[src/rtl/decode_scheduler.sv]
// Round-robin scheduler sharing one multi-cycle decode unit among NUM_REQ requesters.
// Issues a one-cycle start strobe, waits for done or timeout, returns a tagged response.
module decode_scheduler #(
  parameter int NUM_REQ    = 4,
  parameter int DATA_WIDTH = 8,
  parameter int TIMEOUT    = 15,
  parameter int ID_W       = $clog2(NUM_REQ)
) (
  input  logic                          clk,
  input  logic                          rst,
  input  logic [NUM_REQ-1:0]            req_valid,
  input  logic [NUM_REQ*DATA_WIDTH-1:0] req_data,
  output logic [NUM_REQ-1:0]            req_ready,
  output logic                          dec_start,
  output logic [DATA_WIDTH-1:0]         dec_data,
  input  logic                          dec_done,
  input  logic [DATA_WIDTH-1:0]         dec_result,
  output logic                          rsp_valid,
  output logic [ID_W-1:0]               rsp_id,
  output logic [DATA_WIDTH-1:0]         rsp_data,
  output logic                          rsp_err,
  input  logic                          rsp_ready
);

  localparam int TW = $clog2(TIMEOUT + 1);
  localparam logic [TW-1:0]   TMAX     = TW'(TIMEOUT - 1);
  localparam logic [ID_W-1:0] LAST_RST = ID_W'(NUM_REQ - 1);

  typedef enum logic [1:0] {
    IDLE  = 2'd0,
    ISSUE = 2'd1,
    WAIT  = 2'd2,
    RESP  = 2'd3
  } state_t;

  state_t                state_q, state_d;
  logic [ID_W-1:0]       last_grant_q, last_grant_d;
  logic [ID_W-1:0]       cur_id_q, cur_id_d;
  logic [DATA_WIDTH-1:0] cur_data_q, cur_data_d;
  logic [DATA_WIDTH-1:0] rsp_data_q, rsp_data_d;
  logic                  rsp_err_q, rsp_err_d;
  logic [TW-1:0]         timer_q, timer_d;

  logic [DATA_WIDTH-1:0] req_arr [NUM_REQ];
  logic                  found;
  logic [ID_W-1:0]       winner;
  logic [ID_W-1:0]       scan_id;

  always_comb begin
    for (int unsigned i = 0; i < NUM_REQ; i++) begin
      req_arr[i] = req_data[i*DATA_WIDTH +: DATA_WIDTH];
    end
  end

  // Scan upward from last_grant+1; the first valid requester found wins.
  always_comb begin
    found   = 1'b0;
    winner  = '0;
    scan_id = '0;
    for (int unsigned off = 1; off <= NUM_REQ; off++) begin
      scan_id = ID_W'((32'(last_grant_q) + off) % NUM_REQ);
      if (!found && req_valid[scan_id]) begin
        found  = 1'b1;
        winner = scan_id;
      end
    end
  end

  always_comb begin
    state_d      = state_q;
    last_grant_d = last_grant_q;
    cur_id_d     = cur_id_q;
    cur_data_d   = cur_data_q;
    rsp_data_d   = rsp_data_q;
    rsp_err_d    = rsp_err_q;
    timer_d      = timer_q;
    req_ready    = '0;
    dec_start    = 1'b0;
    case (state_q)
      IDLE: begin
        // Gated by rst so every output reads 0 while reset is held.
        if (found && rst) begin
          req_ready[winner] = 1'b1;
          cur_id_d          = winner;
          cur_data_d        = req_arr[winner];
          state_d           = ISSUE;
        end
      end
      ISSUE: begin
        dec_start = 1'b1;
        timer_d   = '0;
        state_d   = WAIT;
      end
      WAIT: begin
        if (dec_done) begin
          rsp_data_d = dec_result;
          rsp_err_d  = 1'b0;
          state_d    = RESP;
        end else if (timer_q == TMAX) begin
          rsp_data_d = '0;
          rsp_err_d  = 1'b1;
          state_d    = RESP;
        end else begin
          timer_d = timer_q + TW'(1);
        end
      end
      RESP: begin
        if (rsp_ready) begin
          last_grant_d = cur_id_q;
          state_d      = IDLE;
        end
      end
      default: state_d = IDLE;
    endcase
  end

  always_ff @(posedge clk or negedge rst) begin
    if (!rst) begin
      state_q      <= IDLE;
      last_grant_q <= LAST_RST;
      cur_id_q     <= '0;
      cur_data_q   <= '0;
      rsp_data_q   <= '0;
      rsp_err_q    <= 1'b0;
      timer_q      <= '0;
    end else begin
      state_q      <= state_d;
      last_grant_q <= last_grant_d;
      cur_id_q     <= cur_id_d;
      cur_data_q   <= cur_data_d;
      rsp_data_q   <= rsp_data_d;
      rsp_err_q    <= rsp_err_d;
      timer_q      <= timer_d;
    end
  end

  assign dec_data  = cur_data_q;
  assign rsp_valid = (state_q == RESP);
  assign rsp_id    = cur_id_q;
  assign rsp_data  = rsp_data_q;
  assign rsp_err   = rsp_err_q;

endmodule

[config.mk]
export PLATFORM = asap7
export DESIGN_NAME = decode_scheduler
export DESIGN_NICKNAME = d
export VERILOG_FILES = /design/src/rtl/decode_scheduler.sv
export SDC_FILE = /design/constraint.sdc
export NUM_CORES = 1
export LEC_CHECK = 0
export ABC_AREA = 1
export BUFFER_PORTS_ARGS = -buffer_cell BUFx4_ASAP7_75t_R
export CELL_PAD_IN_SITES_DETAIL_PLACEMENT = 1
export CELL_PAD_IN_SITES_GLOBAL_PLACEMENT = 1
export CORE_UTILIZATION = 36
export CORNER = TC
export DETAILED_ROUTE_END_ITERATION = 6
export PLACE_DENSITY_LB_ADDON = 0.12
export SLEW_MARGIN = 20
export SYNTH_ARGS = -nofsm -noshare
export SYNTH_HDL_FRONTEND = slang
export SYNTH_SLANG_ARGS = --single-unit
export TNS_END_PERCENT = 50
[constraint.sdc]
# times in ps, capacitances in fF
create_clock -name clk -period 380 [get_ports clk]
set_input_delay 76 -clock clk [delete_from_list [all_inputs] [get_ports clk]]
set_output_delay 76 -clock clk [all_outputs]
set_load 1 [all_outputs]
==> summary by stage, run 1 <==
Clock tree
The count of hold-fix buffers inserted at cts is 0. The number of clock sinks is 27. The source-to-sink clock delay at the later pin of the worst-skew pair is 51 ps. The maximum level of the CTS H-tree is 1. The clock-pin slew on the worst setup and hold paths is 44 ps. TritonCTS built the clock tree. The total clock buffers created by CTS is 3. The buffer levels on the longest clock path is 2. The root buffer selected by CTS is BUFx2_ASAP7_75t_R.

Finish
The count of inserted antenna diode cells is 0. For this run, the number of standard cells in the final layout without fillers is 470. The fraction of layout cells with a size suffix above 1 is between 30% and 40%.

The net count of the finished layout is 451. The area growth from synthesis to layout is 41.7%.

Route
In the routed design, unresolved DRC markers number 0. The amount of wire on M3 after detailed routing is 357 µm. The first-iteration detailed-routing DRC count is 34.

The detailed-route wire length is 725 µm. The detailed router placed 2521 vias in this run. In the routed layout, each cell is associated on average with a via count of 5.36. The highest layer touched by signal routing is M5. The sum of M4 wire segment lengths after detailed routing is about 52 µm. Dividing the detail-routed wire length by the instance count gives roughly 1.5 µm. The detailed-router iteration count before antenna repair is 2. The remaining antenna violation count after routing is 0. The length of routed wiring on M2 is 275 µm.

Critical path
The critical path startpoint category is a flop. The critical path data required time is 304 ps. The endpoint arrival time on the critical path is 350 ps.

The type of element capturing the critical path is an output pin. Along the worst path, the maximum fanout reaches 7. The critical path is of the flop to output pin type.

Timing
The setup TNS after final layout is -178 ps. The remaining max-slew budget at the tightest pin is about two thirds. The minimum setup slack in the final design is -45.6 ps. The post-route clock skew is 4.34 ps.

The count of endpoints failing hold in the final timing report is 0. The number of max-slew violations in the final report is 0. The final period utilization is 112%. The worst slack on hold paths is 44.3 ps. The minimum period implied by the final worst setup slack is 426 ps. Setup violations remaining at the end of the flow were counted as 4. The peak clock frequency supported by timing is 2350 MHz. At the pin with the least slew margin, the transition time is around 100 ps. Setup repair after global routing could not meet its margin everywhere.

Pwr
For this design the ratio of total power to cell area is 18100 mW/mm². VDD sags by at most 4.40 mV. The analysis attributes to cell leakage a power of 33.3 nW.

Placement
The placed wire-length estimate is 602 µm. Port buffering added between 70 and 80 buffers. The placed cell count is 454. The placer's final routability congestion estimate is 0.519. The pre-CTS worst setup slack is 4.16 ps.

GRT
The first global-routing pass estimated 1.24 mm of wire. The number of global-route vias before repair is 2726. In the global route stage, overall resource usage came out at 7.10%.

The total grt overflow is 0. The largest net degree at the start of global routing is 28.

Yosys
Sequential cells were found to cover 32.1% of the synthesized design area. The number of synthesized register bits is 27. For this run, the number of Yosys warnings is 1. The netlist area before placement is 31.9 µm².

A synthesized cell averages 0.117 µm². The gate count of the mapped netlist is 273. The number of library cell types mapped by synthesis is 24.

Die
The core region area is 85.8 µm². From bottom edge to top edge, the die measures around 11 µm. The number of rows created at floorplan is 34. During I/O placement, the number of pins put on the boundary was 73.

The initial standard-cell utilization of the core is between 30% and 40%. The die covers around 130 µm². The floorplan step set the die width to 11.4 µm.

Run
The number of max-cap violations is 0.

Status
The checks that failed: setup timing. The run finished, with violations left.

Hold path
The worst min-delay path category is input port to flop.
[metrics by stage]
step / area [µm²] / utilization, % / total power, mW
after global placement: 43.3 / 50.5 / 0.741
after floorplan: 33.0 / - / 0.594
final: 45.2 / 52.7 / 0.819
after global routing: 45.2 / 52.7 / 0.860
after CTS: 44.9 / 52.3 / 0.820
after detailed placement: 43.3 / 50.5 / 0.744
[synthesized netlist by cell type, drive strengths merged]
cell | n | share of area [%]
AO21 | 9 | 2.5
AND3 | 7 | 1.9
XOR2 | 3 | 1.5
AOI22 | 1 | 0.46
BUF | 7 | 3.2
DFFASRHQN | 27 | 32
AO32 | 1 | 0.37
TIEHI | 1 | 0.14
NAND2 | 33 | 9.4
NAND3 | 3 | 1.5
AOI21 | 37 | 14
OAI21 | 12 | 4.4
INV | 66 | 9.3
OR2 | 1 | 0.27
AND2 | 9 | 2.5
AO22 | 10 | 4.1
OR3 | 3 | 0.82
NOR3 | 1 | 0.50
NOR2 | 42 | 12
[routing by layer]
metal / vias to the layer above / GRT usage (%)
M1: 1072 / -
M2: 1302 / 14.8
M3: 109 / 14.8
M4: 38 / 2.43
M5: 0 / 2.58
M6: 0 / 0
M7: - / 0
[area by class of cell]
| type | instances | area [µm²] |
|---|---|---|
| clock buffers | 4 | 0.292 |
| fillers | 670 | 40.6 |
| inverters | 66 | 3.00 |
| multi-input cells | 172 | 17.9 |
| flip-flops and latches | 27 | 10.2 |
| well taps | 68 | 1.98 |
| tie cells | 27 | 1.18 |
| repair buffers | 106 | 10.6 |
[what timing repair did]
item | in CTS | in global routing
setup endpoints to repair | 4 | 11
endpoints found under the hold margin | 0 | 0
setup buffers | 9 | 2
cloned | 1 | 0
pin swaps | 14 | 6
resized for setup | 13 | 4
[power breakdown]
| part | internal (mW) | switching, mW | leakage [nW] |
|---|---|---|---|
| sequential | 0.137 | 0.0217 | 4.62 |
| clock | 0.0108 | 0.0249 | 0.273 |
| combinational | 0.283 | 0.343 | 28.4 |
| total | 0.430 | 0.389 | 33.3 |
[flip-flops by register name, indices dropped and copies added (netlist names)]
name          count
rsp_id            2
rsp_data          8
dec_data          8
rsp_err           1
state_q           2
last_grant_q      2
timer_q           4
[critical path: stages (launching register included)]
cell and delay, ps:
DFFASRHQNx1_ASAP7_75t_R 73, BUFx6f_ASAP7_75t_R 29, XOR2x2_ASAP7_75t_R 38, BUFx6f_ASAP7_75t_R 18, OAI21x1_ASAP7_75t_R 16, NAND3x1_ASAP7_75t_R 24
NOR2x1_ASAP7_75t_R 20, INVx1_ASAP7_75t_R 18, NAND2x1_ASAP7_75t_R 17, AND3x1_ASAP7_75t_R 23, BUFx4f_ASAP7_75t_R 19
[cell families (layout without fill, tap and decap cells)]
group | Yosys count | in the layout | synth area share (%)
AO/OA/AOI/OAI | 70 | 70 | 25.3
XOR/XNOR | 3 | 3 | 1.51
buffers and inverters | 73 | 176 | 12.5
flip-flops | 27 | 27 | 32.1
other | 1 | 27 | 0.137
AND/OR/NAND/NOR | 99 | 99 | 28.4
[worst paths after layout]
kind                                  from         endpoint  slack, ps  cells past startpoint
max                        last_grant_q[0]     req_ready[2]        -46                     10
min                          dec_result[1]      rsp_data[1]         44                      2
max reg2reg                last_grant_q[0]      dec_data[3]          3                     15
min reg2reg                        rsp_err          rsp_err         57                      1
max in group asynchronous              rst  last_grant_q[1]        283                      2
min in group asynchronous              rst      rsp_data[2]         47                      2
[placed cells by master (no fill, tap or decap), types with 2 or more instances in the layout]
cell	synthesis	final
AOI21x1_ASAP7_75t_R	37	37
BUFx3_ASAP7_75t_R	0	29
NAND2x1_ASAP7_75t_R	31	30
AO21x1_ASAP7_75t_R	9	9
DFFASRHQNx1_ASAP7_75t_R	27	27
TIEHIx1_ASAP7_75t_R	1	27
BUFx2_ASAP7_75t_R	3	4
INVx1_ASAP7_75t_R	63	63
NOR2x2_ASAP7_75t_R	0	2
NOR2x1_ASAP7_75t_R	42	40
NAND2x2_ASAP7_75t_R	2	3
AO22x1_ASAP7_75t_R	10	10
OR3x1_ASAP7_75t_R	3	3
OAI21x1_ASAP7_75t_R	12	12
AND2x2_ASAP7_75t_R	9	8
XOR2x2_ASAP7_75t_R	3	3
BUFx6f_ASAP7_75t_R	2	4
NAND3x1_ASAP7_75t_R	3	3
INVx3_ASAP7_75t_R	0	2
AND3x1_ASAP7_75t_R	7	7
BUFx4_ASAP7_75t_R	0	68
BUFx4f_ASAP7_75t_R	0	5
Power figures use the tool's default switching activity.
==> run 2: changes to the inputs <==
--- a/config.mk
+++ b/config.mk
@@ -9,7 +9,7 @@
 export BUFFER_PORTS_ARGS = -buffer_cell BUFx4_ASAP7_75t_R
 export CELL_PAD_IN_SITES_DETAIL_PLACEMENT = 1
 export CELL_PAD_IN_SITES_GLOBAL_PLACEMENT = 1
-export CORE_UTILIZATION = 36
+export CORE_UTILIZATION = 43
 export CORNER = TC
 export DETAILED_ROUTE_END_ITERATION = 6
 export PLACE_DENSITY_LB_ADDON = 0.12
==> constraint.sdc (replaced) <==
# times in ps, capacitances in fF
create_clock -name clk -period 500 [get_ports clk]
set_input_delay 100 -clock clk [delete_from_list [all_inputs] [get_ports clk]]
set_output_delay 100 -clock clk [all_outputs]
set_load 1 [all_outputs]
==> run 2 against run 1 <==
  * The flow now finishes without violations
  * Design area decreased by 5.5%
  * Sequential share of layout area grew 1.3 points
  * Largest power group unchanged
  * Setup slack better by 70 ps
  * Clock skew up 1.2 ps
  * Routed wire length shrank 7.2%
==> summary by stage, run 2 (synthesis gave the netlist of run 1 again) <==
Clock tree
The number of buffers inserted by post-CTS setup repair is 1 (was 9). The CTS tree is built (unchanged). The clock-pin slew on the worst setup and hold paths is 44 ps (about the same). The buffer levels on the longest clock path came to 2 (unchanged). The total clock buffers created by CTS came to 3 (unchanged).

The post-cts resize count came to 0 (was 13). The source-to-sink clock delay at the later pin of the worst-skew pair was 52 ps (was 51 ps). The count of hold-fix buffers inserted at cts is 0 (unchanged). The root buffer selected by CTS is BUFx2_ASAP7_75t_R (unchanged). The number of clock sinks came to 27 (unchanged). The maximum level of the CTS H-tree is 1 (unchanged).

Finish
The core utilization of the finished layout is 59.5% (was 52.7%). The most common cell after layout, fill and taps aside is BUFx4_ASAP7_75t_R (unchanged). The number of fill cells is 584 (was 670). Commonest non-fill, non-tap cells in the layout: 72 x BUFx4_ASAP7_75t_R, 63 x INVx1_ASAP7_75t_R, 42 x NOR2x1_ASAP7_75t_R (was 68 x BUFx4_ASAP7_75t_R, 63 x INVx1_ASAP7_75t_R, 40 x NOR2x1_ASAP7_75t_R). The final layout net count is 431 (was 451).

The count of inserted antenna diode cells is 0 (unchanged). The fraction of layout cells with a size suffix above 1 came to 28.3% (was 32.6%). The flip-flop and latch area was 10.2 µm² (unchanged). The area occupied by multi-input gates is 17.6 µm² (was 17.9 µm²).

The relative area change from synthesis to final layout is 34.0% (was 41.7%).

Critical path
The type of element capturing the critical path is an output pin (unchanged). The critical path startpoint category is a flop (unchanged). The critical path data required time is 400 ps (was 304 ps).

The endpoint arrival time on the critical path is 375 ps (was 350 ps). The biggest fanout along the worst timing path is 9 (was 7). The kind of critical path is flop to output pin (unchanged).

GRT
The global-route wire length before repair is 1.11 mm (was 1.24 mm). The total grt overflow is 0 (unchanged). The total track usage came to 7.59% (was 7.10%). The number of global-route vias before repair was 2608 (was 2726). The largest net degree at the start of global routing was 29 (was 28).

Die
The number of rows created at floorplan is 31 (was 34). The count of boundary I/O pins is 73 (unchanged). The core region area is 71.9 µm² (was 85.8 µm²).

The die height is 10.6 µm (was 11.4 µm). The full die area is 113 µm² (was 130 µm²). The initial standard-cell utilization of the core came to 44.4% (was 37.2%).

The width of the die is 10.6 µm (was 11.4 µm).

Route
The count of unresolved DRC violations after routing was 0 (unchanged). The detailed-router iteration count before antenna repair came to 3 (was 2). The first-iteration detailed-routing DRC count is 52 (was 34).

The per-cell via count in the routed design came to 5.58 (was 5.36). The detailed-route wire length is 673 µm (was 725 µm). The routed via count is 2479 (was 2521). The remaining antenna violation count after routing is 0 (unchanged). The wire length per cell after detailed routing is 1.52 µm (was 1.54 µm).

Placement
The placer's final routability congestion estimate is 0.578 (was 0.519). The placed wire-length estimate was 586 µm (was 602 µm). The port buffer count is 72 (unchanged).

Timing
The post-route clock skew was 5.55 ps (was 4.34 ps). RSZ-0062 raised after global routing: no (was yes). The setup TNS after final layout is 0 ps (was -178 ps). The transition time at the pin with the least slew margin is 97.9 ps (was 102 ps).

The minimum period implied by the final worst setup slack is between 400 and 500 ps. The count of final setup violators is 0 (was 4). The remaining max-slew budget at the tightest pin was 69.4% (was 68.0%). The count of endpoints failing hold in the final timing report is 0 (unchanged). The worst slack on hold paths is 49.5 ps (was 44.3 ps).

The number of max-slew violations in the final report is 0 (unchanged). Based on the critical path, the design can be clocked at up to roughly 2100 MHz. The final period utilization is 95.1%.

Pwr
The total chip power is 0.569 mW (was 0.819 mW). The switching power of the nets is 0.281 mW (was 0.389 mW). The switching power as a share of total power came to 49.3% (was 47.5%). The internal portion of total power is 0.288 mW (was 0.430 mW).

The portion of total power attributed to the clock network is 4.7% (was 4.4%). The power density normalized to cell area came to 13300 mW/mm² (was 18100 mW/mm²). The sequential fraction of design power is 21.1% (was 19.3%). The leakage power came to 30.0 nW (was 33.3 nW). The proportion of power drawn by combinational gates was 74.2% (was 76.3%). The worst ir drop on vdd came to 2.80 mV (was 4.40 mV).

Status
Status: finished, final reports clean (was complete, but fails checks).

Hold path
The worst min-delay path category is input port to asynchronous set/reset pin (was input port to flop).

Run
The number of max-cap violations is 0 (unchanged).
## run 2: cell types whose count changed in the layout (fill, tap and decap cells not counted), moves of 3 or more
cell / before / now
BUFx4_ASAP7_75t_R: 68 / 72
BUFx6f_ASAP7_75t_R: 4 / 1
BUFx3_ASAP7_75t_R: 29 / 13
BUFx4f_ASAP7_75t_R: 5 / 0
## run 2: power by group through the flow
stage,combinational (mW),sequential (mW),clock [mW]
floorplan,0.330,0.122,0
global placement,0.410,0.127,0
detailed placement,0.413,0.127,0
CTS,0.422,0.121,0.0271
global route,0.445,0.122,0.0290
finish,0.422,0.120,0.0266
## run 2: layer usage
metal | vias to the layer above | wire [µm] | track usage [%]
M1 | 1032 | - | -
M2 | 1302 | 246 | 15.3
M3 | 104 | 334 | 15.8
M4 | 41 | 50 | 3.12
M5 | 0 | 41 | 2.64
M6 | 0 | 0 | 0
M7 | - | 0 | 0
## run 2: final timing paths
kind | start | endpoint | slack, ps | depth (start not counted)
worst min-delay path | rst | rsp_data[7] | 49 | 1
worst min register to register | rsp_err | rsp_err | 58 | 1
min in group clk | rsp_err | rsp_err | 58 | 1
worst max-delay path | last_grant_q[1] | req_ready[0] | 25 | 10
max in group asynchronous | rst | last_grant_q[0] | 406 | 1
worst max register to register | last_grant_q[0] | dec_data[1] | 135 | 13
## run 2: worst max-delay path: stages, from the launching register on
cell and delay [ps]:
DFFASRHQNx1_ASAP7_75t_R 82, INVx1_ASAP7_75t_R 35, AOI21x1_ASAP7_75t_R 25, INVx1_ASAP7_75t_R 19
NAND2x1_ASAP7_75t_R 25, NOR2x1_ASAP7_75t_R 23, NAND2x1_ASAP7_75t_R 21, NAND2x2_ASAP7_75t_R 27
INVx2_ASAP7_75t_R 14, AND3x1_ASAP7_75t_R 25, BUFx4_ASAP7_75t_R 24
## run 2: per-stage QoR
step,area (µm²),worst slack [ps],instances
after floorplan,33.0,82.5,299
after global placement,42.0,60.3,436
after detailed placement,42.0,58.1,436
after CTS,42.5,13.2,441
after global routing,42.7,5.30,444
final,42.7,24.5,444
## run 2: cell type report
| cell class | count | area share [%] |
|---|---|---|
| clock buffers | 4 | 0.682 |
| inverters | 66 | 6.93 |
| multi-input cells | 172 | 41.2 |
| flip-flops and latches | 27 | 24.0 |
| well taps | 62 | 4.23 |
| tie cells | 27 | 2.76 |
| repair buffers | 86 | 20.2 |
==> run 3: changes to the inputs <==
--- a/config.mk
+++ b/config.mk
@@ -5,12 +5,13 @@
 export SDC_FILE = /design/constraint.sdc
 export NUM_CORES = 1
 export LEC_CHECK = 0
-export ABC_AREA = 1
+export ABC_CLOCK_PERIOD_IN_PS = 500
 export BUFFER_PORTS_ARGS = -buffer_cell BUFx4_ASAP7_75t_R
 export CELL_PAD_IN_SITES_DETAIL_PLACEMENT = 1
 export CELL_PAD_IN_SITES_GLOBAL_PLACEMENT = 1
-export CORE_UTILIZATION = 43
+export CORE_UTILIZATION = 40
 export CORNER = TC
+export CTS_CLUSTER_DIAMETER = 30
 export DETAILED_ROUTE_END_ITERATION = 6
 export PLACE_DENSITY_LB_ADDON = 0.12
 export SLEW_MARGIN = 20
==> run 3 against run 2 <==
  * Utilization up 0.51 points
  * Synthesized cell count down 37%
  * First-iteration DRC count down 62%
==> summary by stage, run 3 <==
Critical path
The logic depth of the worst register-to-register path came to 7 (was 13). The endpoint arrival time on the critical path is 337 ps (was 375 ps). The slack of the worst reg-to-reg path is 205 ps (was 135 ps). The kind of critical path is input port to output pin (was flop to output pin).

The cell repeated most along the worst path is BUFx4_ASAP7_75t_R. The highest-delay cell along the critical path is NOR2x1_ASAP7_75t_R (was DFFASRHQNx1_ASAP7_75t_R). The capturing point of the worst reg2reg path is dec_data[5] (was dec_data[1]). The critical path startpoint category is an input port (was flop). The largest stage delay on the critical path was 52 ps (was 82 ps). The start of the worst register-to-register path is last_grant_q[1] (was last_grant_q[0]). The type of element capturing the critical path is an output pin (unchanged). Critical path, cell by cell: BUFx4, AND3x1, NAND2x1, NOR2x1, AND2x2, BUFx4 (was INVx1, AOI21x1, INVx1, NAND2x1, NOR2x1, NAND2x1, NAND2x2, INVx2, AND3x1, BUFx4).

The biggest fanout along the worst timing path is 28 (was 9). The critical path data required time is 400 ps (about the same).

Run
The number of max-cap violations is 0 (unchanged).

Yosys
The average cell area after synthesis is 0.135 µm² (was 0.117 µm²). The gate count of the mapped netlist is 172 (was 273). The post-synthesis async set-or-reset flop share is 100% (unchanged). The number of library cell types mapped by synthesis is 25 (was 24). The area share of the leading cell type in the synthesized netlist is 44.1% (was 32.1%).

The fraction of the mapped netlist area in adder cells is 0% (unchanged). The simple-gate share of the synthesized area is 18.4% (was 28.4%). The netlist area before placement is 23.2 µm² (was 31.9 µm²).

The area fraction in compound gates after synthesis is 28.7% (was 25.3%). The most used flip-flop cell after synthesis is DFFASRHQNx1_ASAP7_75t_R (unchanged). The number of synthesized register bits is 27 (unchanged). The top cell type by total area after synthesis is DFFASRHQNx1_ASAP7_75t_R (unchanged). Synth cell count leaders: 31 x INVx1_ASAP7_75t_R, 27 x DFFASRHQNx1_ASAP7_75t_R, 26 x AND2x2_ASAP7_75t_R (was 63 x INVx1_ASAP7_75t_R, 42 x NOR2x1_ASAP7_75t_R, 37 x AOI21x1_ASAP7_75t_R). The most repeated cell in the gate-level netlist after synthesis was INVx1_ASAP7_75t_R (unchanged).

The number of warning messages in the yosys log was 1 (unchanged). Largest cells by area after synthesis: DFFASRHQNx1_ASAP7_75t_R 44%, AND2x2_ASAP7_75t_R 9.8%, AO21x1_ASAP7_75t_R 6.4% (was DFFASRHQNx1_ASAP7_75t_R 32%, AOI21x1_ASAP7_75t_R 14%, NOR2x1_ASAP7_75t_R 12%). The fraction of the yosys area taken by sequential cells came to 44.1% (was 32.1%). The share of the synthesized netlist area taken by xor and xnor gates was 0% (was 1.51%).

The dominant combinational cell family by area after synthesis was compound AO/OA/AOI/OAI gates (was simple AND/OR/NAND/NOR gates).

Die
The core region area is 55.1 µm² (was 71.9 µm²). The count of boundary I/O pins came to 73 (unchanged). The full die area is 92.4 µm² (was 113 µm²). The die height is 9.62 µm (was 10.6 µm). The initial standard-cell utilization of the core is 42.1% (was 44.4%). The number of rows created at floorplan is 27 (was 31). The width of the die is 9.62 µm (was 10.6 µm).

Timing
The peak clock frequency supported by timing is 2290 MHz (was 2100 MHz). The number of max-slew violations in the final report is 0 (unchanged). The final period utilization is 87.4% (was 95.1%). The setup TNS after final layout is 0 ps (unchanged). The worst slack on hold paths is 51.8 ps (was 49.5 ps). The post-route clock skew came to 4.86 ps (was 5.55 ps).

The count of endpoints failing hold in the final timing report is 0 (unchanged). The count of final setup violators is 0 (unchanged). The transition time at the pin with the least slew margin is 78.0 ps (was 97.9 ps). The minimum period implied by the final worst setup slack was 437 ps (was 475 ps). The remaining max-slew budget at the tightest pin is 75.6% (was 69.4%). RSZ-0062 raised after global routing: no (unchanged).

Clock tree
The maximum level of the CTS H-tree is 1 (unchanged). The total clock buffers created by CTS came to 3 (unchanged). The root buffer selected by CTS is BUFx2_ASAP7_75t_R (unchanged).

The post-cts resize count is 0 (unchanged). The buffer levels on the longest clock path is 2 (unchanged). The number of clock sinks is 27 (unchanged).

The source-to-sink clock delay at the later pin of the worst-skew pair came to 51 ps (was 52 ps). The clock-pin slew on the worst setup and hold paths came to 43 ps (was 44 ps). The number of buffers inserted by post-CTS setup repair is 0 (was 1).

The count of hold-fix buffers inserted at cts is 0 (unchanged). The CTS tree was built (unchanged).

GRT
The total track usage is 7.64% (was 7.59%). The total grt overflow is 0 (unchanged). The global-route wire length before repair is 893 µm (was 1.11 mm). The global-route M2 utilization was 16.0% (was 15.3%). The M3 track demand over resource came to 14.1% (was 15.8%).

The largest net degree at the start of global routing was 29 (unchanged). The number of global-route vias before repair is 1933 (was 2608). The M4 usage was 3.92% (was 3.12%). The global routing's busiest layer is M2 (was M3).

Finish
The count of inserted antenna diode cells is 0 (unchanged). The relative area change from synthesis to final layout was 42.5% (was 34.0%). Commonest non-fill, non-tap cells in the layout: 72 x BUFx4_ASAP7_75t_R, 31 x INVx1_ASAP7_75t_R, 27 x DFFASRHQNx1_ASAP7_75t_R, 27 x TIEHIx1_ASAP7_75t_R, 26 x AND2x2_ASAP7_75t_R (was 72 x BUFx4_ASAP7_75t_R, 63 x INVx1_ASAP7_75t_R, 42 x NOR2x1_ASAP7_75t_R).

The area occupied by multi-input gates is 10.9 µm² (was 17.6 µm²). The fraction of layout cells with a size suffix above 1 is 48.0% (was 28.3%). The flip-flop and latch area is 10.2 µm² (unchanged).

The most common cell after layout, fill and taps aside is BUFx4_ASAP7_75t_R (unchanged). The number of fill cells is 420 (was 584). The final layout net count is 318 (was 431).

Placement
The placer's final routability congestion estimate was 0.538 (was 0.578). The placed wire-length estimate is 457 µm (was 586 µm). The port buffer count was 72 (unchanged).

Route
The first-iteration detailed-routing DRC count is 20 (was 52). The detailed-route wire length was 541 µm (was 673 µm). The routed via count is 1924 (was 2479). The count of unresolved DRC violations after routing came to 0 (unchanged). The remaining antenna violation count after routing is 0 (unchanged). The per-cell via count in the routed design is 5.96 (was 5.58). The detailed-router iteration count before antenna repair is 3 (unchanged).

The wire length per cell after detailed routing is 1.67 µm (was 1.52 µm).

Pwr
The power density normalized to cell area is 10500 mW/mm² (was 13300 mW/mm²). The leakage power is 24.6 nW (was 30.0 nW). The worst ir drop on vdd is 1.86 mV (was 2.80 mV).

Status
Status: finished, final reports clean (unchanged).

Hold path
The worst min-delay path category is input port to asynchronous set/reset pin (unchanged).
-- run 3: cell types whose count changed in the layout (fill, tap and decap cells not counted), sizes merged, moves of 9 or more --
cell	change
BUF	-13
AOI21	-35
AO32	+9
NAND2	-25
AND2	+17
AO221	+9
AO21	+10
INV	-34
AO22	-10
NOR2	-38
-- run 3: power by group --
group / internal (mW) / total [mW] / switching (mW)
combinational: 0.112 / 0.199 / 0.0869
clock: 0.00821 / 0.0266 / 0.0184
sequential: 0.101 / 0.121 / 0.0201
total: 0.221 / 0.347 / 0.125
-- run 3: kinds of logic after synthesis --
kind of cell           count (synthesis)
flip-flops                            27
AO/OA/AOI/OAI                         58
AND/OR/NAND/NOR                       48
other                                  1
buffers and inverters                 38
-- run 3: per-layer routing --
layer / wire length, µm / part of all wire (%)
M2: 200 / 37
M3: 242 / 45
M4: 65 / 12
M5: 33 / 6.1
M6: 0 / 0
M7: 0 / 0
-- run 3: worst max path at each step --
stage	from	slack, ps	to	cells past startpoint
after floorplan	req_valid[3]	159	req_ready[2]	6
after global placement	rst	68	req_ready[2]	6
after detailed placement	rst	63	req_ready[2]	6
after CTS	rst	61	req_ready[2]	6
after global routing	rst	50	req_ready[2]	6
final	rst	63	req_ready[2]	6
-- run 3: area by class of cell --
type	instances	share of cell area (%)
timing repair buffer	73	22.5
tie	27	3.57
clock buffer	4	0.882
sequential	27	31.0
tap	54	4.76
inverter	32	4.28
multi-input combinational	106	33.0
-- run 3: metrics by stage --
| step | total power [mW] | utilization [%] | instance area (µm²) | std cells | setup WS [ps] |
|---|---|---|---|---|---|
| floorplan | 0.262 | - | 24.3 | 198 | 159 |
| detailed placement | 0.325 | 59.4 | 32.8 | 319 | 62.8 |
| finish | 0.347 | 60.0 | 33.1 | 323 | 62.8 |
| global route | 0.362 | 60.0 | 33.1 | 323 | 50.3 |
| CTS | 0.350 | 60.0 | 33.1 | 323 | 61.3 |
| global placement | 0.322 | 59.4 | 32.8 | 319 | 68.0 |
-- run 3: critical path, delay by kind of cell --
| kind | cells | cell delay (ps) |
|---|---|---|
| buf+inv | 2 | 68 |
| simple gates | 4 | 164 |
